The PDK used here is ASAP7 with modified .lib files: the timing, capacitance and power values were changed, while the .lef, .gds and wire RC files are unchanged. All results below are for the modified .lib, and differ from what the original PDK gives.

[config.mk]
export PLATFORM = asap7
export DESIGN_NAME = mac_sequencer
export DESIGN_NICKNAME = d
export VERILOG_FILES = /design/src/rtl/mac_sequencer.sv
export SDC_FILE = /design/constraint.sdc
export NUM_CORES = 1
export LEC_CHECK = 0
export BC_NLDM_LIB_FILES = /design/modified/asap7sc7p5t_AO_RVT_FF_nldm_211120.lib /design/modified/asap7sc7p5t_INVBUF_RVT_FF_nldm_220122.lib /design/modified/asap7sc7p5t_OA_RVT_FF_nldm_211120.lib /design/modified/asap7sc7p5t_SIMPLE_RVT_FF_nldm_211120.lib /design/modified/asap7sc7p5t_SEQ_RVT_FF_nldm_220123.lib
export CAP_MARGIN = 30
export CORE_MARGIN = 1.2
export CORE_UTILIZATION = 40
export CORNER = BC
export CTS_CLUSTER_DIAMETER = 30
export DETAILED_ROUTE_END_ITERATION = 16
export DONT_BUFFER_PORTS = 1
export PLACE_DENSITY = 0.64
export REMOVE_ABC_BUFFERS = 1
export SLEW_MARGIN = 30
export SYNTH_ARGS = -nofsm -noshare
export SYNTH_HDL_FRONTEND = slang
export SYNTH_SLANG_ARGS = --single-unit
[constraint.sdc]
# times in ps, capacitances in fF
create_clock -name clk -period 260 [get_ports clk]
set_input_delay 39 -clock clk [delete_from_list [all_inputs] [get_ports clk]]
set_output_delay 39 -clock clk [all_outputs]
set_load 2 [all_outputs]
[src/rtl/mac_sequencer.sv]
// -----------------------------------------------------------------------------
// mac_sequencer
//
// Runs one dot product per accepted start request on the SRC datapath MAC:
// coefficients are read from ascending addresses, samples from a circular
// buffer walked downwards from the newest sample. After the last product the
// MAC pipeline is flushed, the quantised result and residue words are read back
// through the MAC output mux, latched, and presented with a one-cycle valid.
//
// Ports
//   clk, rst             clock (rising edge), asynchronous active-high reset
//   start, abort         job request / synchronous cancel of a running job
//   ntaps                product count (clamped to 2^COEF_AW), sampled at accept
//   coef_base, smp_base  first coefficient / newest sample address
//   init_val             accumulator preload value
//   busy                 high in every state except IDLE
//   coef_rd_en/addr      coefficient RAM read port (data one cycle later)
//   smp_rd_en/addr       sample RAM read port (data one cycle later)
//   mac_*                MAC control, operands and readback
//   result, err, ovr     latched result, residue and sticky overflow
//   result_valid         one-cycle pulse when result/err/ovr are fresh
// -----------------------------------------------------------------------------
module mac_sequencer #(
    parameter int DATA_WIDTH = 32,
    parameter int COEF_AW    = 8,
    parameter int SMP_AW     = 8,
    parameter int TAPS_W     = 9,
    parameter int MAC_LAT    = 3
) (
    input  logic                  clk,
    input  logic                  rst,
    input  logic                  start,
    input  logic                  abort,
    input  logic [TAPS_W-1:0]     ntaps,
    input  logic [COEF_AW-1:0]    coef_base,
    input  logic [SMP_AW-1:0]     smp_base,
    input  logic [DATA_WIDTH-1:0] init_val,
    output logic                  busy,
    output logic                  coef_rd_en,
    output logic [COEF_AW-1:0]    coef_addr,
    input  logic [DATA_WIDTH-1:0] coef_rdata,
    output logic                  smp_rd_en,
    output logic [SMP_AW-1:0]     smp_addr,
    input  logic [DATA_WIDTH-1:0] smp_rdata,
    output logic                  mac_cen,
    output logic                  mac_init,
    output logic                  mac_load,
    output logic                  mac_res_err,
    output logic [DATA_WIDTH-1:0] mac_op1,
    output logic [DATA_WIDTH-1:0] mac_op2,
    input  logic [DATA_WIDTH-1:0] mac_out_res,
    input  logic                  mac_acc_ovr,
    output logic [DATA_WIDTH-1:0] result,
    output logic [DATA_WIDTH-1:0] err,
    output logic                  ovr,
    output logic                  result_valid
);

    // state  | meaning
    // IDLE   | waiting for start; all strobes low
    // INIT   | preload accumulator with init_val, issue read 0
    // FEED   | one product per cycle from the previous cycle's read data
    // FLUSH  | MAC_LAT zero-operand cycles to drain the MAC pipeline
    // LOAD   | MAC latches its quantised result/residue
    // RES    | read result word through the MAC output mux
    // ERR    | read residue word through the MAC output mux
    // DONE   | result_valid pulse, back to IDLE

    localparam int unsigned MAX_TAPS = 1 << COEF_AW;
    localparam int          CNT_W    = COEF_AW + 1;
    localparam int          FL_W     = (MAC_LAT > 1) ? $clog2(MAC_LAT) : 1;

    typedef enum logic [2:0] {
        S_IDLE,
        S_INIT,
        S_FEED,
        S_FLUSH,
        S_LOAD,
        S_RES,
        S_ERR,
        S_DONE
    } state_t;

    state_t                  state;
    logic [CNT_W-1:0]        ntaps_clamped;
    logic [CNT_W-1:0]        feed_cnt;
    logic [FL_W-1:0]         flush_cnt;
    logic [DATA_WIDTH-1:0]   init_q;
    logic                    busy_q;
    logic                    coef_rd_q;
    logic                    smp_rd_q;
    logic                    cen_q;
    logic                    init_s_q;
    logic                    load_q;
    logic                    res_err_q;
    logic                    valid_q;
    logic [COEF_AW-1:0]      coef_addr_q;
    logic [SMP_AW-1:0]       smp_addr_q;
    logic [DATA_WIDTH-1:0]   result_q;
    logic [DATA_WIDTH-1:0]   err_q;
    logic                    ovr_q;

    always_comb begin
        if (32'(ntaps) > MAX_TAPS) begin
            ntaps_clamped = CNT_W'(MAX_TAPS);
        end else begin
            ntaps_clamped = CNT_W'(ntaps);
        end
    end

    // feed_cnt counts FEED cycles still to run, including the current one.
    // The read for the next product is issued while more than one product
    // remains after the current one; addresses only step when a read issues,
    // so coef_addr/smp_addr always show base +/- k for read k.
    always_ff @(posedge clk or posedge rst) begin
        if (rst) begin
            state       <= S_IDLE;
            feed_cnt    <= '0;
            flush_cnt   <= '0;
            init_q      <= '0;
            busy_q      <= 1'b0;
            coef_rd_q   <= 1'b0;
            smp_rd_q    <= 1'b0;
            cen_q       <= 1'b0;
            init_s_q    <= 1'b0;
            load_q      <= 1'b0;
            res_err_q   <= 1'b0;
            valid_q     <= 1'b0;
            coef_addr_q <= '0;
            smp_addr_q  <= '0;
            result_q    <= '0;
            err_q       <= '0;
            ovr_q       <= 1'b0;
        end else if (state != S_IDLE && abort) begin
            state     <= S_IDLE;
            busy_q    <= 1'b0;
            coef_rd_q <= 1'b0;
            smp_rd_q  <= 1'b0;
            cen_q     <= 1'b0;
            init_s_q  <= 1'b0;
            load_q    <= 1'b0;
            res_err_q <= 1'b0;
            valid_q   <= 1'b0;
        end else begin
            case (state)
                S_IDLE: begin
                    if (start) begin
                        state       <= S_INIT;
                        busy_q      <= 1'b1;
                        cen_q       <= 1'b1;
                        init_s_q    <= 1'b1;
                        init_q      <= init_val;
                        ovr_q       <= 1'b0;
                        feed_cnt    <= ntaps_clamped;
                        coef_addr_q <= coef_base;
                        smp_addr_q  <= smp_base;
                        coef_rd_q   <= (ntaps_clamped != '0);
                        smp_rd_q    <= (ntaps_clamped != '0);
                    end
                end

                S_INIT: begin
                    init_s_q <= 1'b0;
                    if (feed_cnt != '0) begin
                        state <= S_FEED;
                        if (feed_cnt > CNT_W'(1)) begin
                            coef_rd_q   <= 1'b1;
                            smp_rd_q    <= 1'b1;
                            coef_addr_q <= coef_addr_q + COEF_AW'(1);
                            smp_addr_q  <= smp_addr_q - SMP_AW'(1);
                        end else begin
                            coef_rd_q <= 1'b0;
                            smp_rd_q  <= 1'b0;
                        end
                    end else begin
                        state     <= S_FLUSH;
                        flush_cnt <= FL_W'(MAC_LAT - 1);
                    end
                end

                S_FEED: begin
                    if (mac_acc_ovr) begin
                        ovr_q <= 1'b1;
                    end
                    if (feed_cnt == CNT_W'(1)) begin
                        state     <= S_FLUSH;
                        flush_cnt <= FL_W'(MAC_LAT - 1);
                        coef_rd_q <= 1'b0;
                        smp_rd_q  <= 1'b0;
                    end else begin
                        feed_cnt <= feed_cnt - CNT_W'(1);
                        if (feed_cnt > CNT_W'(2)) begin
                            coef_rd_q   <= 1'b1;
                            smp_rd_q    <= 1'b1;
                            coef_addr_q <= coef_addr_q + COEF_AW'(1);
                            smp_addr_q  <= smp_addr_q - SMP_AW'(1);
                        end else begin
                            coef_rd_q <= 1'b0;
                            smp_rd_q  <= 1'b0;
                        end
                    end
                end

                S_FLUSH: begin
                    if (mac_acc_ovr) begin
                        ovr_q <= 1'b1;
                    end
                    if (flush_cnt == '0) begin
                        state  <= S_LOAD;
                        load_q <= 1'b1;
                    end else begin
                        flush_cnt <= flush_cnt - FL_W'(1);
                    end
                end

                S_LOAD: begin
                    if (mac_acc_ovr) begin
                        ovr_q <= 1'b1;
                    end
                    state     <= S_RES;
                    cen_q     <= 1'b0;
                    load_q    <= 1'b0;
                    res_err_q <= 1'b1;
                end

                S_RES: begin
                    state     <= S_ERR;
                    res_err_q <= 1'b0;
                    result_q  <= mac_out_res;
                end

                S_ERR: begin
                    state   <= S_DONE;
                    err_q   <= mac_out_res;
                    valid_q <= 1'b1;
                end

                S_DONE: begin
                    state   <= S_IDLE;
                    busy_q  <= 1'b0;
                    valid_q <= 1'b0;
                end

                default: begin
                    state <= S_IDLE;
                end
            endcase
        end
    end

    // An abort silences every strobe in the very cycle it is raised; the
    // registered strobes are already low in IDLE, so gating there is harmless.
    assign busy         = busy_q;
    assign coef_rd_en   = coef_rd_q & ~abort;
    assign smp_rd_en    = smp_rd_q & ~abort;
    assign coef_addr    = coef_addr_q;
    assign smp_addr     = smp_addr_q;
    assign mac_cen      = cen_q & ~abort;
    assign mac_init     = init_s_q & ~abort;
    assign mac_load     = load_q & ~abort;
    assign mac_res_err  = res_err_q & ~abort;
    assign result_valid = valid_q & ~abort;
    assign result       = result_q;
    assign err          = err_q;
    assign ovr          = ovr_q;

    // RAM data arrives one cycle after the read strobe, so during FEED the
    // operands pass straight from the RAM read ports to the MAC.
    assign mac_op1 = (state == S_FEED) ? coef_rdata : '0;
    assign mac_op2 = (state == S_FEED) ? smp_rdata :
                     (state == S_INIT) ? init_q    : '0;

endmodule

[asap7_excerpts/config.mk]
# Excerpt of asap7/config.mk
# A value set with ?= is a default, which the design's own settings replace.
export DONT_USE_CELLS          = *x1p*_ASAP7* *xp*_ASAP7*
export DONT_USE_CELLS          += SDF* ICG*
export MIN_ROUTING_LAYER       ?= M2
export MIN_CLK_ROUTING_LAYER   ?= M4
export MAX_ROUTING_LAYER       ?= M7
[asap7_excerpts/tech.lef]
# Excerpt of asap7/lef/asap7_tech_1x_201209.lef
LAYER M1
  TYPE ROUTING ;
  DIRECTION VERTICAL ;
  PITCH 0.036 ;
  WIDTH 0.018 ;
END M1
LAYER M2
  TYPE ROUTING ;
  DIRECTION HORIZONTAL ;
  WIDTH 0.018 ;
  PITCH 0.045 0.036 ;
END M2
LAYER M3
  TYPE ROUTING ;
  DIRECTION VERTICAL ;
  PITCH 0.036 ;
  WIDTH 0.018 ;
END M3
LAYER M4
  TYPE ROUTING ;
  DIRECTION HORIZONTAL ;
  PITCH 0.048 ;
  WIDTH 0.024 ;
END M4
LAYER M5
  TYPE ROUTING ;
  DIRECTION VERTICAL ;
  PITCH 0.048 ;
  WIDTH 0.024 ;
END M5
LAYER M6
  TYPE ROUTING ;
  DIRECTION HORIZONTAL ;
  PITCH 0.064 ;
  WIDTH 0.032 ;
END M6
LAYER M7
  TYPE ROUTING ;
  DIRECTION VERTICAL ;
  PITCH 0.064 ;
  WIDTH 0.032 ;
  TYPE ROUTING ;
  DIRECTION VERTICAL ;
END M7
# Excerpt of asap7/lef/asap7sc7p5t_28_R_1x_220121a.lef
SITE asap7sc7p5t
  CLASS CORE ;
  SIZE 0.054 BY 0.270 ;
END asap7sc7p5t
[asap7_excerpts/setRC.tcl]
# Excerpt of asap7/setRC.tcl
# kohm/um and fF/um, for estimates until the routed wires are extracted.
set_layer_rc -layer M2 -resistance 4.62311E-02 -capacitance 1.84542E-01
set_layer_rc -layer M3 -resistance 3.63251E-02 -capacitance 1.53955E-01
set_layer_rc -layer M4 -resistance 2.03083E-02 -capacitance 1.89434E-01
set_layer_rc -layer M5 -resistance 1.93005E-02 -capacitance 1.71593E-01
set_layer_rc -layer M6 -resistance 1.18619E-02 -capacitance 1.76146E-01
set_layer_rc -layer M7 -resistance 1.25311E-02 -capacitance 1.47030E-01
set_wire_rc -signal -resistance 3.23151E-02 -capacitance 1.73323E-01
set_wire_rc -clock -resistance 5.13971E-02 -capacitance 1.44549E-01
[asap7_excerpts/modified/cells.lib]
/* Modified .lib (not the original ASAP7 values) */
/* Excerpt of the modified library that the flow read. It holds, for a selection of cell families,
   the type with the most total area after synthesis of the first run. Some cells of the worst setup
   path after layout of the first run are included. Delay tables are given for some arcs of that
   path, cut to the rows and columns near its slews and loads. Further tables are examples, with
   their first few index points only. Units and nominal conditions, the same in each file, are given
   once. Everything else is left out. */
/* /design/modified/asap7sc7p5t_AO_RVT_FF_nldm_211120.lib (modified) */
library (asap7sc7p5t_AO_RVT_FF_nldm_211120) {
  delay_model : table_lookup;
  capacitive_load_unit (1,ff);
  leakage_power_unit : "1pW";
  time_unit : "1ps";
  voltage_unit : "1V";
  nom_voltage : 0.77;
  lu_table_template (delay_template_7x7_x1) {
    variable_1 : input_net_transition;
    variable_2 : total_output_net_capacitance;
  }
  cell (AO22x1_ASAP7_75t_R) {
    area : 0.13122;
    leakage_power () {
      value : 74.0339;
    }
    pin (Y) {
      direction : output;
      function : "(A1 * A2) + (B1 * B2)";
      max_capacitance : 46.08;
      timing () {
        related_pin : "A1";
        timing_sense : positive_unate;
        timing_type : combinational;
        cell_rise (delay_template_7x7_x1) {
          index_1 ("5, 10");
          index_2 ("0.72, 1.44, 2.88");
          values ( \
            "15.4727, 17.9469, 22.2163", \
            "16.4315, 18.9024, 23.1717" \
          );
        }
      }
    }
    pin (A1) {
      direction : input;
      capacitance : 0.606077;
    }
    pin (A2) {
      direction : input;
      capacitance : 0.658596;
    }
    pin (B1) {
      direction : input;
      capacitance : 0.64165;
    }
    pin (B2) {
      direction : input;
      capacitance : 0.680548;
    }
  }
}
/* /design/modified/asap7sc7p5t_INVBUF_RVT_FF_nldm_220122.lib (modified) */
library (asap7sc7p5t_INVBUF_RVT_FF_nldm_211120) {
  lu_table_template (delay_template_7x7_x1) {
    variable_1 : input_net_transition;
    variable_2 : total_output_net_capacitance;
  }
  cell (BUFx2_ASAP7_75t_R) {
    area : 0.0729;
    leakage_power () {
      value : 90.4577;
    }
    pin (Y) {
      direction : output;
      function : "A";
      max_capacitance : 92.16;
    }
    pin (A) {
      direction : input;
      capacitance : 0.796318;
    }
  }
  cell (BUFx5_ASAP7_75t_R) {
    area : 0.11664;
    pin (Y) {
      direction : output;
      function : "A";
      max_capacitance : 184.32;
      timing () {
        related_pin : "A";
        timing_sense : positive_unate;
        timing_type : combinational;
        cell_fall (delay_template_7x7_x1) {
          index_1 ("10, 20, 40, 80");
          index_2 ("2.88, 5.76");
          values ( \
            "16.459, 18.4125", \
            "19.668, 21.6049", \
            "25.0201, 27.0428", \
            "32.4676, 34.6341" \
          );
        }
      }
    }
    pin (A) {
      direction : input;
      capacitance : 0.957168;
    }
  }
  cell (BUFx6f_ASAP7_75t_R) {
    area : 0.1458;
    pin (Y) {
      direction : output;
      function : "A";
      max_capacitance : 184.32;
      timing () {
        related_pin : "A";
        timing_sense : positive_unate;
        timing_type : combinational;
        cell_fall (delay_template_7x7_x1) {
          index_1 ("20, 40");
          index_2 ("11.52, 23.04, 46.08");
          values ( \
            "19.3394, 23.8493, 32.4689", \
            "23.6462, 28.2534, 36.9031" \
          );
        }
      }
    }
    pin (A) {
      direction : input;
      capacitance : 1.83976;
    }
  }
  cell (INVx1_ASAP7_75t_R) {
    area : 0.04374;
    leakage_power () {
      value : 18.2651;
    }
    pin (Y) {
      direction : output;
      function : "!A";
      max_capacitance : 46.08;
      timing () {
        related_pin : "A";
        timing_sense : negative_unate;
        timing_type : combinational;
        cell_rise (delay_template_7x7_x1) {
          index_1 ("5, 10, 20");
          index_2 ("0.72, 1.44");
          values ( \
            "4.32437, 5.96865", \
            "5.55498, 7.36882", \
            "7.29653, 9.70586" \
          );
        }
      }
    }
    pin (A) {
      direction : input;
      capacitance : 0.888831;
    }
  }
}
/* /design/modified/asap7sc7p5t_OA_RVT_FF_nldm_211120.lib (modified) */
library (asap7sc7p5t_OA_RVT_FF_nldm_211120) {
  lu_table_template (delay_template_7x7_x1) {
    variable_1 : input_net_transition;
    variable_2 : total_output_net_capacitance;
  }
  power_lut_template (power_template_7x7_x1) {
    variable_1 : input_transition_time;
    variable_2 : total_output_net_capacitance;
  }
  cell (OA21x2_ASAP7_75t_R) {
    area : 0.10206;
    leakage_power () {
      value : 114.841;
    }
    pin (Y) {
      direction : output;
      function : "(A1 * B) + (A2 * B)";
      max_capacitance : 92.16;
      timing () {
        related_pin : "A1";
        timing_sense : positive_unate;
        timing_type : combinational;
        cell_rise (delay_template_7x7_x1) {
          index_1 ("5, 10");
          index_2 ("1.44, 2.88, 5.76");
          values ( \
            "10.8883, 12.65, 15.6676", \
            "11.9057, 13.6678, 16.6831" \
          );
        }
      }
      internal_power () {
        related_pin : "B";
        when : "(!A1 * A2)";
        rise_power (power_template_7x7_x1) {
          index_1 ("5, 10");
          index_2 ("1.44, 2.88");
          values ( \
            "0.117183, 0.122606", \
            "0.113999, 0.119062" \
          );
        }
      }
    }
    pin (A1) {
      direction : input;
      capacitance : 0.847149;
    }
    pin (A2) {
      direction : input;
      capacitance : 0.888431;
    }
    pin (B) {
      direction : input;
      capacitance : 0.87176;
    }
  }
}
/* /design/modified/asap7sc7p5t_SIMPLE_RVT_FF_nldm_211120.lib (modified) */
library (asap7sc7p5t_SIMPLE_RVT_FF_nldm_250407) {
  lu_table_template (delay_template_7x7) {
    variable_1 : input_net_transition;
    variable_2 : total_output_net_capacitance;
  }
  power_lut_template (power_template_7x7) {
    variable_1 : input_transition_time;
    variable_2 : total_output_net_capacitance;
  }
  cell (AND2x2_ASAP7_75t_R) {
    area : 0.08748;
    cell_leakage_power : 42.9531;
    leakage_power () {
      value : 42.9531;
    }
    pin (Y) {
      direction : output;
      function : "(A * B)";
      max_capacitance : 92.16;
      timing () {
        related_pin : "B";
        timing_sense : positive_unate;
        timing_type : combinational;
        cell_fall (delay_template_7x7) {
          index_1 ("20, 40");
          index_2 ("1.44, 2.88");
          values ( \
            "24.2128, 27.087", \
            "30.4177, 33.4737" \
          );
        }
      }
    }
    pin (A) {
      direction : input;
      capacitance : 0.786083;
    }
    pin (B) {
      direction : input;
      capacitance : 0.802045;
    }
  }
  cell (NAND2x1_ASAP7_75t_R) {
    area : 0.08748;
    cell_leakage_power : 59.1485;
    leakage_power () {
      value : 59.1485;
    }
    pin (Y) {
      direction : output;
      function : "(!A) + (!B)";
      max_capacitance : 46.08;
      internal_power () {
        related_pin : "B";
        rise_power (power_template_7x7) {
          index_1 ("5, 10");
          index_2 ("0.72, 1.44, 2.88");
          values ( \
            "0.178704, 0.195382, 0.210641", \
            "0.162989, 0.177458, 0.194288" \
          );
        }
      }
    }
    pin (A) {
      direction : input;
      capacitance : 1.12214;
    }
    pin (B) {
      direction : input;
      capacitance : 1.12377;
    }
  }
  cell (NAND2x2_ASAP7_75t_R) {
    area : 0.1458;
    pin (Y) {
      direction : output;
      function : "(!A) + (!B)";
      max_capacitance : 92.16;
      timing () {
        related_pin : "B";
        timing_sense : negative_unate;
        timing_type : combinational;
        cell_rise (delay_template_7x7) {
          index_1 ("10, 20");
          index_2 ("2.88, 5.76");
          values ( \
            "7.83268, 10.9602", \
            "10.1125, 13.586" \
          );
        }
      }
    }
    pin (A) {
      direction : input;
      capacitance : 2.18305;
    }
    pin (B) {
      direction : input;
      capacitance : 2.31063;
    }
  }
  cell (NOR2x1_ASAP7_75t_R) {
    area : 0.08748;
    cell_leakage_power : 24.7714;
    leakage_power () {
      value : 24.7714;
    }
    pin (Y) {
      direction : output;
      function : "(!A * !B)";
      max_capacitance : 46.08;
    }
    pin (A) {
      direction : input;
      capacitance : 1.34001;
    }
    pin (B) {
      direction : input;
      capacitance : 1.35815;
    }
  }
  cell (NOR2x2_ASAP7_75t_R) {
    area : 0.1458;
    pin (Y) {
      direction : output;
      function : "(!A * !B)";
      max_capacitance : 92.16;
      timing () {
        related_pin : "A";
        timing_sense : negative_unate;
        timing_type : combinational;
        cell_fall (delay_template_7x7) {
          index_1 ("10, 20");
          index_2 ("5.76, 11.52, 23.04");
          values ( \
            "16.9089, 25.2815, 41.8704", \
            "20.7721, 29.207, 45.8147" \
          );
        }
      }
    }
    pin (A) {
      direction : input;
      capacitance : 2.59322;
    }
    pin (B) {
      direction : input;
      capacitance : 2.73869;
    }
  }
  cell (OR3x1_ASAP7_75t_R) {
    area : 0.08748;
    cell_leakage_power : 61.1576;
    leakage_power () {
      value : 61.1576;
    }
    pin (Y) {
      direction : output;
      function : "(A) + (B) + (C)";
      max_capacitance : 46.08;
      timing () {
        related_pin : "A";
        timing_sense : positive_unate;
        timing_type : combinational;
        cell_rise (delay_template_7x7) {
          index_1 ("5, 10");
          index_2 ("0.72, 1.44");
          values ( \
            "6.98987, 8.44627", \
            "7.97454, 9.43278" \
          );
        }
      }
    }
    pin (A) {
      direction : input;
      capacitance : 0.725601;
    }
    pin (B) {
      direction : input;
      capacitance : 0.680638;
    }
    pin (C) {
      direction : input;
      capacitance : 0.717357;
    }
  }
  cell (TIEHIx1_ASAP7_75t_R) {
    area : 0.04374;
    cell_leakage_power : 0.467017;
    leakage_power () {
      value : 0.467017;
    }
    pin (H) {
      direction : output;
      function : "1";
    }
  }
  cell (XNOR2x2_ASAP7_75t_R) {
    area : 0.16038;
    cell_leakage_power : 118.861;
    leakage_power () {
      value : 118.861;
    }
    pin (Y) {
      direction : output;
      function : "(A * B) + (!A * !B)";
      max_capacitance : 92.16;
      timing () {
        related_pin : "A";
        timing_sense : non_unate;
        timing_type : combinational;
        cell_rise (delay_template_7x7) {
          index_1 ("5, 10");
          index_2 ("1.44, 2.88");
          values ( \
            "14.9294, 16.5619", \
            "15.7613, 17.3977" \
          );
        }
      }
    }
    pin (A) {
      direction : input;
      capacitance : 1.11471;
    }
    pin (B) {
      direction : input;
      capacitance : 1.04477;
    }
  }
}
/* /design/modified/asap7sc7p5t_SEQ_RVT_FF_nldm_220123.lib (modified) */
library (asap7sc7p5t_SEQ_RVT_FF_nldm_220123) {
  lu_table_template (delay_template_7x7) {
    variable_1 : input_net_transition;
    variable_2 : total_output_net_capacitance;
  }
  power_lut_template (passive_power_template_7x1) {
    variable_1 : input_transition_time;
  }
  cell (DFFASRHQNx1_ASAP7_75t_R) {
    area : 0.37908;
    leakage_power () {
      value : 97.2422;
    }
    pin (QN) {
      direction : output;
      function : "IQN";
      max_capacitance : 46.08;
      timing () {
        related_pin : "CLK";
        timing_sense : non_unate;
        timing_type : rising_edge;
        cell_fall (delay_template_7x7) {
          index_1 ("10, 20");
          index_2 ("2.88, 5.76");
          values ( \
            "56.5046, 67.7721", \
            "59.7859, 71.0541" \
          );
        }
      }
    }
    pin (CLK) {
      direction : input;
      capacitance : 0.488057;
      internal_power () {
        when : "(!D * !RESETN * !SETN * !QN)";
        rise_power (passive_power_template_7x1) {
          index_1 ("5, 10, 20");
          values ( \
            "0.17394, 0.171423, 0.168985" \
          );
        }
      }
    }
    pin (D) {
      direction : input;
      capacitance : 0.604726;
    }
    pin (RESETN) {
      direction : input;
      capacitance : 0.778822;
    }
    pin (SETN) {
      direction : input;
      capacitance : 1.12953;
    }
    ff (IQN,IQNN) {
      clear : "!SETN";
      clocked_on : "CLK";
      next_state : "!D";
      preset : "!RESETN";
    }
  }
}
Results with the modified .lib:
Cells and area after synthesis of the first run, for the excerpt's cell types:

Instances and area
* DFFASRHQNx1: number 134, area 50.797 um2
* OA21x2: number 111, area 11.329 um2
* NAND2x1: number 78, area 6.823 um2
* INVx1: number 131, area 5.730 um2
* AO22x1: number 34, area 4.461 um2
* OR3x1: number 46, area 4.024 um2
* BUFx2: number 49, area 3.572 um2
* AND2x2: number 37, area 3.237 um2
* NOR2x1: number 10, area 0.875 um2
* XNOR2x2: number 4, area 0.642 um2
* BUFx6f: number 1, area 0.146 um2
* NAND2x2: number 1, area 0.146 um2
* NOR2x2: number 1, area 0.146 um2
* TIEHIx1: number 1, area 0.044 um2
* other types (26): number 159, area 18.108 um2
* all cells: number 797, area 110.079 um2

Worst setup path after layout of the first run, arc by arc:

Extracted parasitics: loads include the wires, and delays are computed at the effective capacitance, not at the whole load.

* path type: reg2out
* clock arrival at the launching flip-flop: 64.7 ps

Arc by arc
* DFFASRHQNx1: timing arc CLK to QN, transitions rise to fall, input wire delay 0.0 ps, input slew 12.0 ps, load capacitance 2.93 fF, cell delay 57.2 ps
* BUFx5: timing arc A to Y, transitions fall to fall, input wire delay 0.3 ps, input slew 32.1 ps, load capacitance 5.55 fF, cell delay 24.6 ps
* NAND2x2: timing arc B to Y, transitions fall to rise, input wire delay 0.3 ps, input slew 10.6 ps, load capacitance 3.74 fF, cell delay 8.8 ps
* NOR2x2: timing arc A to Y, transitions rise to fall, input wire delay 0.4 ps, input slew 14.1 ps, load capacitance 8.30 fF, cell delay 21.6 ps
* BUFx6f: timing arc A to Y, transitions fall to fall, input wire delay 1.7 ps, input slew 33.3 ps, load capacitance 27.74 fF, cell delay 27.0 ps
* AND2x2: timing arc B to Y, transitions fall to fall, input wire delay 3.2 ps, input slew 29.5 ps, load capacitance 2.45 fF, cell delay 29.1 ps

* arrival: 239.3 ps
* data required time: 221.0 ps
* setup slack: -18.3 ps

Results with the modified .lib:
==> results of run 1 <==
stage by stage:
stage	setup WS (ps)	instance area, um^2
finish	-18.25	151.6
global route	-25.38	151.6
CTS	-17.20	144.4
detailed placement	5.527	120.0
global placement	7.241	120.0
floorplan	-220.4	111.6
cells by family (layout without fill, tap and decap cells):
kind of cell	count (synthesis)	after routing	synth area share
other	1	134	0.0003974
buffers and inverters	186	530	0.09139
xor gates and xnor gates	5	5	0.007285
AOI/OAI and AO/OA	233	233	0.2397
DFF	134	134	0.4615
and+or+nand+nor	238	238	0.1997
synthesized netlist by cell type (2+ instances only):
cell / count / area (um^2)
AND2x2: 37 / 3.237
AND3x1: 22 / 1.925
AND4x1: 20 / 2.041
AND4x2: 2 / 0.2333
AND5x1: 3 / 0.3499
AO21x1: 26 / 2.274
AO22x1: 34 / 4.461
AO32x1: 3 / 0.3499
AOI211x1: 2 / 0.3499
AOI21x1: 12 / 1.400
AOI22x1: 5 / 0.7290
BUFx2: 49 / 3.572
BUFx3: 4 / 0.3499
DFFASRHQNx1: 134 / 50.80
INVx1: 131 / 5.730
NAND2x1: 78 / 6.823
NAND3x1: 3 / 0.4811
NOR2x1: 10 / 0.8748
OA211x2: 3 / 0.3499
OA21x2: 111 / 11.33
OA22x2: 6 / 0.8748
OAI21x1: 10 / 1.166
OAI22x1: 18 / 2.624
OR2x2: 6 / 0.5249
OR3x1: 46 / 4.024
OR4x1: 5 / 0.5103
XNOR2x2: 4 / 0.6415
state kept, by name, indices dropped and copies added (netlist names):
register and flops:
err 32, coef_addr 8, ovr 1, result 32
feed_cnt 9, init_s_q 1, init_q 32, valid_q 1
busy 1, flush_cnt 2, smp_addr 8, cen_q 1
res_err_q 1, state 3, load_q 1, smp_rd_q 1
worst reg2reg max path: cells and delay by family, from the launching register on:
family	cells	stage delay [ps]
and+or+nand+nor	3	124
DFF	1	53
buffers and inverters	2	39
AOI/OAI and AO/OA	2	20
layer usage:
layer	part of all wire	routed length [um]	vias up	global-route usage
M6	0	0	0	0
M4	0.14	426	122	0.04187
M1	-	-	3458	-
M3	0.45	1376	787	0.1738
M7	0	0	-	0
M5	0.042	128	0	0.03453
M2	0.37	1123	5145	0.2284
worst max path at each step:
stage / cells after the start / from / to
final: 5 / state[0] / mac_op1[21]
after floorplan: 5 / state[1] / coef_addr[0]
after CTS: 6 / state[0] / mac_op1[12]
after detailed placement: 6 / feed_cnt[6] / smp_addr[7]
after global placement: 6 / feed_cnt[5] / smp_addr[7]
after global routing: 6 / state[0] / mac_op1[12]
where the power goes:
group	internal, W	total (W)	switching, W
Combinational	0.00105	0.00290	0.00185
Clock	0.000241	0.000642	0.000402
Sequential	0.000700	0.00103	0.000330
Total	0.00199	0.00457	0.00258
timing repair:
item | CTS | global route
pin swaps | 7 | 8
gates cloned | 5 | 1
setup buffers | 12 | 7
hold endpoints to repair | 163 | 43
gates resized for setup | 67 | 15
setup endpoints to repair | 64 | 76
hold buffers | 219 | 80
area by class of cell:
cell class | instances | area share
clock buffers | 18 | 0.02298
clock inverters | 14 | 0.008462
inverters | 131 | 0.03798
multi-input cells | 476 | 0.3355
flip-flops and latches | 134 | 0.3350
well taps | 120 | 0.02308
tie cells | 134 | 0.03866
repair buffers | 367 | 0.1983
==> impl_metrics.json, run 1 <==
{
  "finalSetupViolCount": 64,
  "layout_common_cells": "299 x BUFx2, 134 x DFFASRHQNx1, 134 x TIEHIx1",
  "die-area_um2": 360.6,
  "rows": 60,
  "syn_to_final_growth_pct": 37.73,
  "utilization": 0.5664,
  "power.leakage_nw": 68.64,
  "cp_top_family": "simple AND/OR/NAND/NOR gates",
  "grt_pass1_vias": 8487,
  "grt_pass1_wl_um": 4530,
  "status": "finished, violations left",
  "cp-start-kind": "flip-flop",
  "synth_area_um2": 110.1,
  "whs_endpoint": "smp_addr[7]",
  "hold_violations": 0,
  "reg2reg_from": "feed_cnt[8]",
  "core_um2": 267.7,
  "hold_path.class": "input pin to flip-flop",
  "r2r_end": "feed_cnt[2]",
  "max-slew-margin-rel": 0.5800,
  "gr-total-overflow": 0,
  "globalplace.congestion": 0.5568,
  "clock.fmax_mhz": 3594,
  "drc": 0,
  "max_cap_violations": 0,
  "crit_buf_inv": 2,
  "ys.flop_type": "DFFASRHQNx1",
  "h-tree-depth": 4,
  "worst-r2r-setup-slack_ps": 7,
  "ctsLongestPathBuffers": 2,
  "grt_usage": 0.09637,
  "cts_tree": "built",
  "synth_seq_cells": 134,
  "path_clk_slew_ps": 12,
  "clk_latency_ps": 66,
  "io_buffers": 0,
  "slowest_delay_ps": 57,
  "crit_type": "flip-flop to output port",
  "yosysWarnings": 1,
  "ys_types": 40,
  "cts_num_sinks": 134,
  "tns_ps": -1007,
  "pin_count": 311,
  "netlist_instances": 797,
  "num_antenna_cells": 0,
  "crit_arrival_ps": 239,
  "layout-drive-gt1-share": 0.4796,
  "end_kind": "output port",
  "synth.avg_cell_area_um2": 0.1381,
  "synthArstFlopShare": 1.000,
  "first_pass_iters": 4,
  "power_w": 0.004572,
  "fillers": 1366,
  "finalCritPeriodShare": 1.070,
  "fp.dieW_um": 18.99,
  "multi_input_area_um2": 50.87,
  "finClkSkew_ps": 4.456,
  "cts_root_buf": "BUFx4",
  "num_vias": 9512,
  "area.sequential_um2": 50.80,
  "hp-start": "smp_base[7]",
  "worstPathRequired_ps": 221,
  "drt-total-wl_um": 3055,
  "wire_per_inst_um": 2.192,
  "start_util": 0.4112,
  "grt_max_degree": 99,
  "hold_slack_ps": 2.089,
  "seq_area_frac_synth": 0.4615,
  "reg2reg_depth": 7,
  "stdcell_count": 1394,
  "rsz0062_at_grt": "true",
  "fin_crit_ps": 278.3,
  "power_density_nw_per_um2": 30160,
  "whs_path_depth": 4,
  "final_common_cell": "BUFx2",
  "violations": "setup timing",
  "placedCellCount": 1039,
  "finalNetCount": 1419,
  "crit_chain": "BUFx5, NAND2x2, NOR2x2, BUFx6f, AND2x2",
  "die_h_um": 18.99,
  "dpl.hpwl_um": 1989,
  "cts_made_buffers": 17,
  "viasPerCell": 6.824,
  "postRouteAntennaNets": 0,
  "slew_violations": 0,
  "slowest_stage": "DFFASRHQNx1",
  "irDropWorstVdd_v": 0.009669,
  "cp_max_fo": 29,
  "drt_iter0_drc": 226,
  "setup_ws_ps": -18.25,
  "tightest_slew_ps": 134.4
}
Note: power is estimated with default switching activity, not from simulation.
==> inputs of run 2 (changes only) <==
Settings changed: CORE_UTILIZATION 40 to 25, PLACE_DENSITY 0.64 to 0.47.
Results with the modified .lib:
==> run 2 against run 1 <==
The flow still finishes with violations (setup timing). Critical path type unchanged. Die area is 52% higher. Design area is 4.3% higher. Maximum frequency is 2.5% higher. Highest routed layer unchanged. Global-route usage is 2.6 points lower. Cell count is 6.0% higher. Hold slack better by 1.4 ps. Setup slack better by 6.7 ps. Clock skew is 0.20 ps lower. Register-to-register slack worse by 6 ps. Non-clock buffer count is 50 higher.
==> impl_metrics.json, run 2 (synthesis results as in run 1) <==
{
  "finalCritPeriodShare": 1.044,
  "rsz0062_at_grt": "true",
  "viasPerCell": 6.512,
  "wirelength_m2_um": 1339,
  "core_um2": 434.5,
  "crit_type": "flip-flop to output port",
  "clock.fmax_mhz": 3683,
  "tns_ps": -563.3,
  "crit_buf_inv": 4,
  "postRouteAntennaNets": 0,
  "finClkSkew_ps": 4.258,
  "hp-start": "ntaps[6]",
  "hold_violations": 0,
  "io_buffers": 0,
  "cts_tree": "built",
  "finalSetupViolCount": 64,
  "cts_num_sinks": 134,
  "power.leakage_nw": 73.50,
  "first_pass_iters": 4,
  "die-area_um2": 546.8,
  "num_antenna_cells": 0,
  "end_kind": "output port",
  "clk_latency_ps": 67,
  "power_density_nw_per_um2": 29880,
  "setup_ws_ps": -11.51,
  "num_vias": 9624,
  "syn_to_final_growth_pct": 43.59,
  "cp_top_family": "buffers and inverters",
  "top_layer": "M5",
  "cp_max_fo": 7,
  "drc": 0,
  "slowest_stage": "DFFASRHQNx1",
  "grt_pass1_vias": 8769,
  "worstPathRequired_ps": 221,
  "fin_crit_ps": 271.5,
  "drt_iter0_drc": 187,
  "startpoint": "state[1]",
  "wire_per_inst_um": 2.248,
  "ctsLongestPathBuffers": 2,
  "path_clk_slew_ps": 12,
  "fp.dieW_um": 23.38,
  "violations": "setup timing",
  "wl_m3_um": 1480,
  "grt_pass1_wl_um": 4896,
  "gr-total-overflow": 0,
  "final_common_cell": "BUFx2",
  "layout_common_cells": "339 x BUFx2, 134 x DFFASRHQNx1, 134 x TIEHIx1",
  "rows": 77,
  "crit_top_cell": "BUFx6f",
  "crit_chain": "BUFx3, BUFx6f, NOR2x2, BUFx6f, BUFx12f, AND2x4",
  "reg2reg_from": "state[0]",
  "grt_max_degree": 38,
  "m4WireLength_um": 357,
  "irDropWorstVdd_v": 0.009846,
  "max-slew-margin-rel": 0.5733,
  "slew_violations": 0,
  "globalplace.congestion": 0.5507,
  "cts_root_buf": "BUFx4",
  "design_area_um2": 158.1,
  "drt-total-wl_um": 3323,
  "slowest_delay_ps": 53,
  "cts_made_buffers": 17,
  "layout-drive-gt1-share": 0.5015,
  "status": "finished, violations left",
  "fillers": 2111,
  "finalNetCount": 1469,
  "h-tree-depth": 4,
  "hold_path.class": "input pin to flip-flop",
  "start_util": 0.2534,
  "grt_usage": 0.07026,
  "cp-start-kind": "flip-flop",
  "pin_count": 311,
  "die_h_um": 23.38,
  "dpl.hpwl_um": 2151,
  "crit_arrival_ps": 233,
  "max_cap_violations": 0,
  "place_area_um2": 121.4,
  "tightest_slew_ps": 136.5
}
run 2: cell types whose count changed in the layout (fill, tap and decap cells not counted), moves of 2 or more:
cell | before | now
BUFx4f | 1 | 5
BUFx3 | 43 | 51
BUFx12 | 1 | 5
AND2x4 | 18 | 32
BUFx2 | 299 | 339
AND2x2 | 19 | 5
INVx5 | 5 | 0
BUFx12f | 4 | 6
INVx6 | 2 | 0
BUFx6f | 15 | 19
run 2: metal layers:
metal | vias to the layer above | global-route usage
M1 | 3558 | -
M2 | 5276 | 0.1608
M3 | 645 | 0.1241
M4 | 145 | 0.03630
M5 | 0 | 0.02663
M6 | 0 | 0
M7 | - | 0
run 2: power breakdown:
part / leakage, nW / switching (W) / internal, W / total (W)
combinational: 60.3 / 0.00192 / 0.00112 / 0.00304
clock: 4.95 / 0.000355 / 0.000307 / 0.000662
sequential: 8.29 / 0.000316 / 0.000700 / 0.00102
total: 73.5 / 0.00259 / 0.00213 / 0.00472
run 2: cell type report:
type / count / area, um^2 / area share
clock buffers: 27 / 4.957 / 0.03136
clock inverters: 5 / 0.3791 / 0.002398
inverters: 131 / 5.788 / 0.03662
multi-input cells: 476 / 51.88 / 0.3282
flip-flops and latches: 134 / 50.80 / 0.3214
well taps: 154 / 4.491 / 0.02841
tie cells: 134 / 5.861 / 0.03708
repair buffers: 417 / 33.91 / 0.2146
run 2: tightest hold or removal path: cells and delay by family:
family / cells / cell delay, ps
buffers and inverters: 2 / 22
AND/OR/NAND/NOR: 1 / 13
AO/OA/AOI/OAI: 2 / 10
run 2: stage by stage:
step           hold slack, ps  cells  utilization  total power [W]  worst slack [ps]
2_1_floorplan           30.37    875            -         0.003024            -220.4
3_3_place_gp            37.18   1079       0.2794         0.003427             17.73
3_5_place_dp            36.70   1079       0.2794         0.003426             16.37
4_1_cts                -31.24   1356       0.3402         0.004545            -18.17
5_1_grt                0.1458   1478       0.3638         0.004953            -22.24
6_report                3.528   1478       0.3638         0.004722            -11.51
run 2: final timing paths:
kind	to	slack [ps]	cells after the start
max	mac_op1[21]	-12	6
min	feed_cnt[6]	4	5
max reg2reg	smp_addr[7]	1	8
min reg2reg	valid_q	46	1
max in group asynchronous	init_q[12]	184	5
min in group asynchronous	feed_cnt[8]	17	5
run 2: timing repair:
| action | in CTS | in global routing |
|---|---|---|
| hold buffers | 227 | 111 |
| pin swaps | 25 | 37 |
| setup buffers | 14 | 8 |
| gates resized for setup | 70 | 34 |
| hold endpoints to repair | 168 | 47 |
| cloned | 4 | 6 |
| setup endpoints to repair | 64 | 133 |
==> inputs of run 3 (changes only) <==
Settings changed: CELL_PAD_IN_SITES_DETAIL_PLACEMENT set to 0, CELL_PAD_IN_SITES_GLOBAL_PLACEMENT set to 1, CORE_MARGIN 1.2 to not set, PLACE_DENSITY 0.47 to 0.55.
Results with the modified .lib:
==> run 3 against run 2 <==
The flow still finishes with violations (setup timing). Utilization up 0.15 points. Sequential share of layout area down 0.21 points. Clock-buffer cell count unchanged. Design area up 0.66%. Combinational power up 2%. Clock skew up 0.086 ps. Total power up 1.0%. Via count down 0.62%. Sequential power about the same. Setup slack better by 0.69 ps. Register-to-register slack worse by 12 ps. Critical path type is now flip-flop to flip-flop. Largest cell class unchanged. Highest routed layer unchanged.
==> impl_metrics.json, run 3 (synthesis results as in run 1) <==
{
  "area.sequential_um2": 50.80,
  "slew_violations": 0,
  "cp_max_fo": 36,
  "hold_violations": 0,
  "slowest_delay_ps": 52,
  "cts_made_buffers": 17,
  "clock.fmax_mhz": 3692,
  "finalSetupViolCount": 74,
  "grt_pass1_wl_um": 4843,
  "wire_per_inst_um": 2.205,
  "cts_tree": "built",
  "rows": 77,
  "globalplace.congestion": 0.5481,
  "finClkSkew_ps": 4.343,
  "syn_to_final_growth_pct": 44.54,
  "hold_path.class": "input pin to flip-flop",
  "hold_slack_ps": 4.388,
  "switchingPower_w": 0.002622,
  "layout-drive-gt1-share": 0.5057,
  "swShare": 0.5495,
  "start_util": 0.2527,
  "first_pass_iters": 3,
  "io_buffers": 0,
  "die-area_um2": 528.2,
  "setup_ws_ps": -10.82,
  "irDropWorstVdd_v": 0.007492,
  "postRouteAntennaNets": 0,
  "multi_input_area_um2": 52.27,
  "power_density_nw_per_um2": 29990,
  "drc": 0,
  "fillers": 2210,
  "seq_power_share": 0.214,
  "stdcell_count": 1481,
  "end_kind": "flip-flop",
  "clk_latency_ps": 67,
  "ctsLongestPathBuffers": 2,
  "finalNetCount": 1472,
  "internal-power_w": 0.002150,
  "dpl.hpwl_um": 2122,
  "layout_common_cells": "335 x BUFx2, 134 x DFFASRHQNx1, 134 x TIEHIx1",
  "viasPerCell": 6.458,
  "drt-total-wl_um": 3265,
  "final_common_cell": "BUFx2",
  "crit_type": "flip-flop to flip-flop",
  "clock_power_share": 0.135,
  "wirelength_m2_um": 1306,
  "fp.dieW_um": 22.98,
  "placedCellCount": 1079,
  "crit_arrival_ps": 321,
  "crit_top_cell": "BUFx3",
  "h-tree-depth": 4,
  "rsz0062_at_grt": "true",
  "fin_crit_ps": 270.8,
  "num_vias": 9564,
  "path_clk_slew_ps": 12,
  "finalCritPeriodShare": 1.042,
  "grt_usage": 0.07270,
  "pin_count": 311,
  "status": "finished, violations left",
  "worstPathRequired_ps": 310,
  "num_antenna_cells": 0,
  "gr-total-overflow": 0,
  "wl_m3_um": 1501,
  "cts_num_sinks": 134,
  "drt_iter0_drc": 173,
  "m4WireLength_um": 322,
  "cp-start-kind": "flip-flop",
  "comb_power_share": 0.651,
  "crit_chain": "BUFx3, BUFx12f, BUFx4f, INVx3, BUFx3, OR3x1, BUFx10, NAND2x2, OA21x2, BUFx2",
  "tightest_slew_ps": 166.0,
  "die_h_um": 22.98,
  "core_um2": 435.6,
  "grt_max_degree": 46,
  "grt_pass1_vias": 8862,
  "power.leakage_nw": 74.84,
  "cts_root_buf": "BUFx4",
  "max_cap_violations": 0,
  "max-slew-margin-rel": 0.4812,
  "slowest_stage": "DFFASRHQNx1",
  "violations": "setup timing"
}
==> run 3: area by class of cell <==
type	instances	area share
multi-input cells	476	0.3285
flip-flops and latches	134	0.3193
repair buffers	420	0.2186
tie cells	134	0.03684
inverters	131	0.03647
clock buffers	27	0.02969
well taps	154	0.02822
clock inverters	5	0.002382
==> run 3: worst paths after layout <==
kind,cells past startpoint,start,end,slack (ps)
setup / recovery,10,state[1],result[6],-11
setup reg to reg,10,state[1],result[6],-11
hold reg to reg,1,valid_q,valid_q,46
min in group asynchronous,3,rst,res_err_q,13
hold / removal,5,coef_base[6],coef_addr[6],4
max in group asynchronous,4,rst,err[29],158
==> run 3: worst max-delay path: cells and delay by family, from the launching register on <==
kind | cells | cell delay (ps)
AOI/OAI and AO/OA | 1 | 12
buffers and inverters | 7 | 112
DFF | 1 | 52
and+or+nand+nor | 2 | 36
==> run 3: per-stage QoR <==
step | cell area [um^2] | setup TNS, ps | setup WS, ps | util | power, W
5_1_grt | 159.1 | -1233 | -20.55 | 0.3653 | 0.004990
3_5_place_dp | 121.4 | 0 | 13.92 | 0.2788 | 0.003415
3_3_place_gp | 121.4 | 0 | 16.27 | 0.2788 | 0.003415
6_report | 159.1 | -580.9 | -10.82 | 0.3653 | 0.004772
4_1_cts | 149.5 | -625.9 | -12.65 | 0.3432 | 0.004607
2_1_floorplan | 111.6 | -19805 | -220.4 | - | 0.003024
==> run 3: routing by layer <==
metal,share of wire,vias up,global-route usage
M4,0.099,144,0.03515
M5,0.041,0,0.02701
M7,0,-,0
M3,0.46,557,0.1344
M2,0.40,5299,0.1625
M1,-,3564,-
M6,0,0,0
==> run 3: timing repair <==
item | 4_1_cts | 5_1_grt
pin swaps | 32 | 14
endpoints found under the hold margin | 170 | 85
gates cloned | 8 | 0
resized for setup | 91 | 15
hold buffers | 228 | 106
setup buffers | 17 | 11
setup endpoints to repair | 64 | 106
==> run 3: power by group through the flow <==
| stage | sequential, W | combinational (W) | clock, W |
|---|---|---|---|
| 6_report | 0.00102 | 0.00311 | 0.000643 |
| 5_1_grt | 0.00105 | 0.00325 | 0.000691 |
| 4_1_cts | 0.00102 | 0.00293 | 0.000663 |
| 3_5_place_dp | 0.00102 | 0.00239 | 0 |
| 3_3_place_gp | 0.00103 | 0.00239 | 0 |
| 2_1_floorplan | 0.00107 | 0.00195 | 0 |
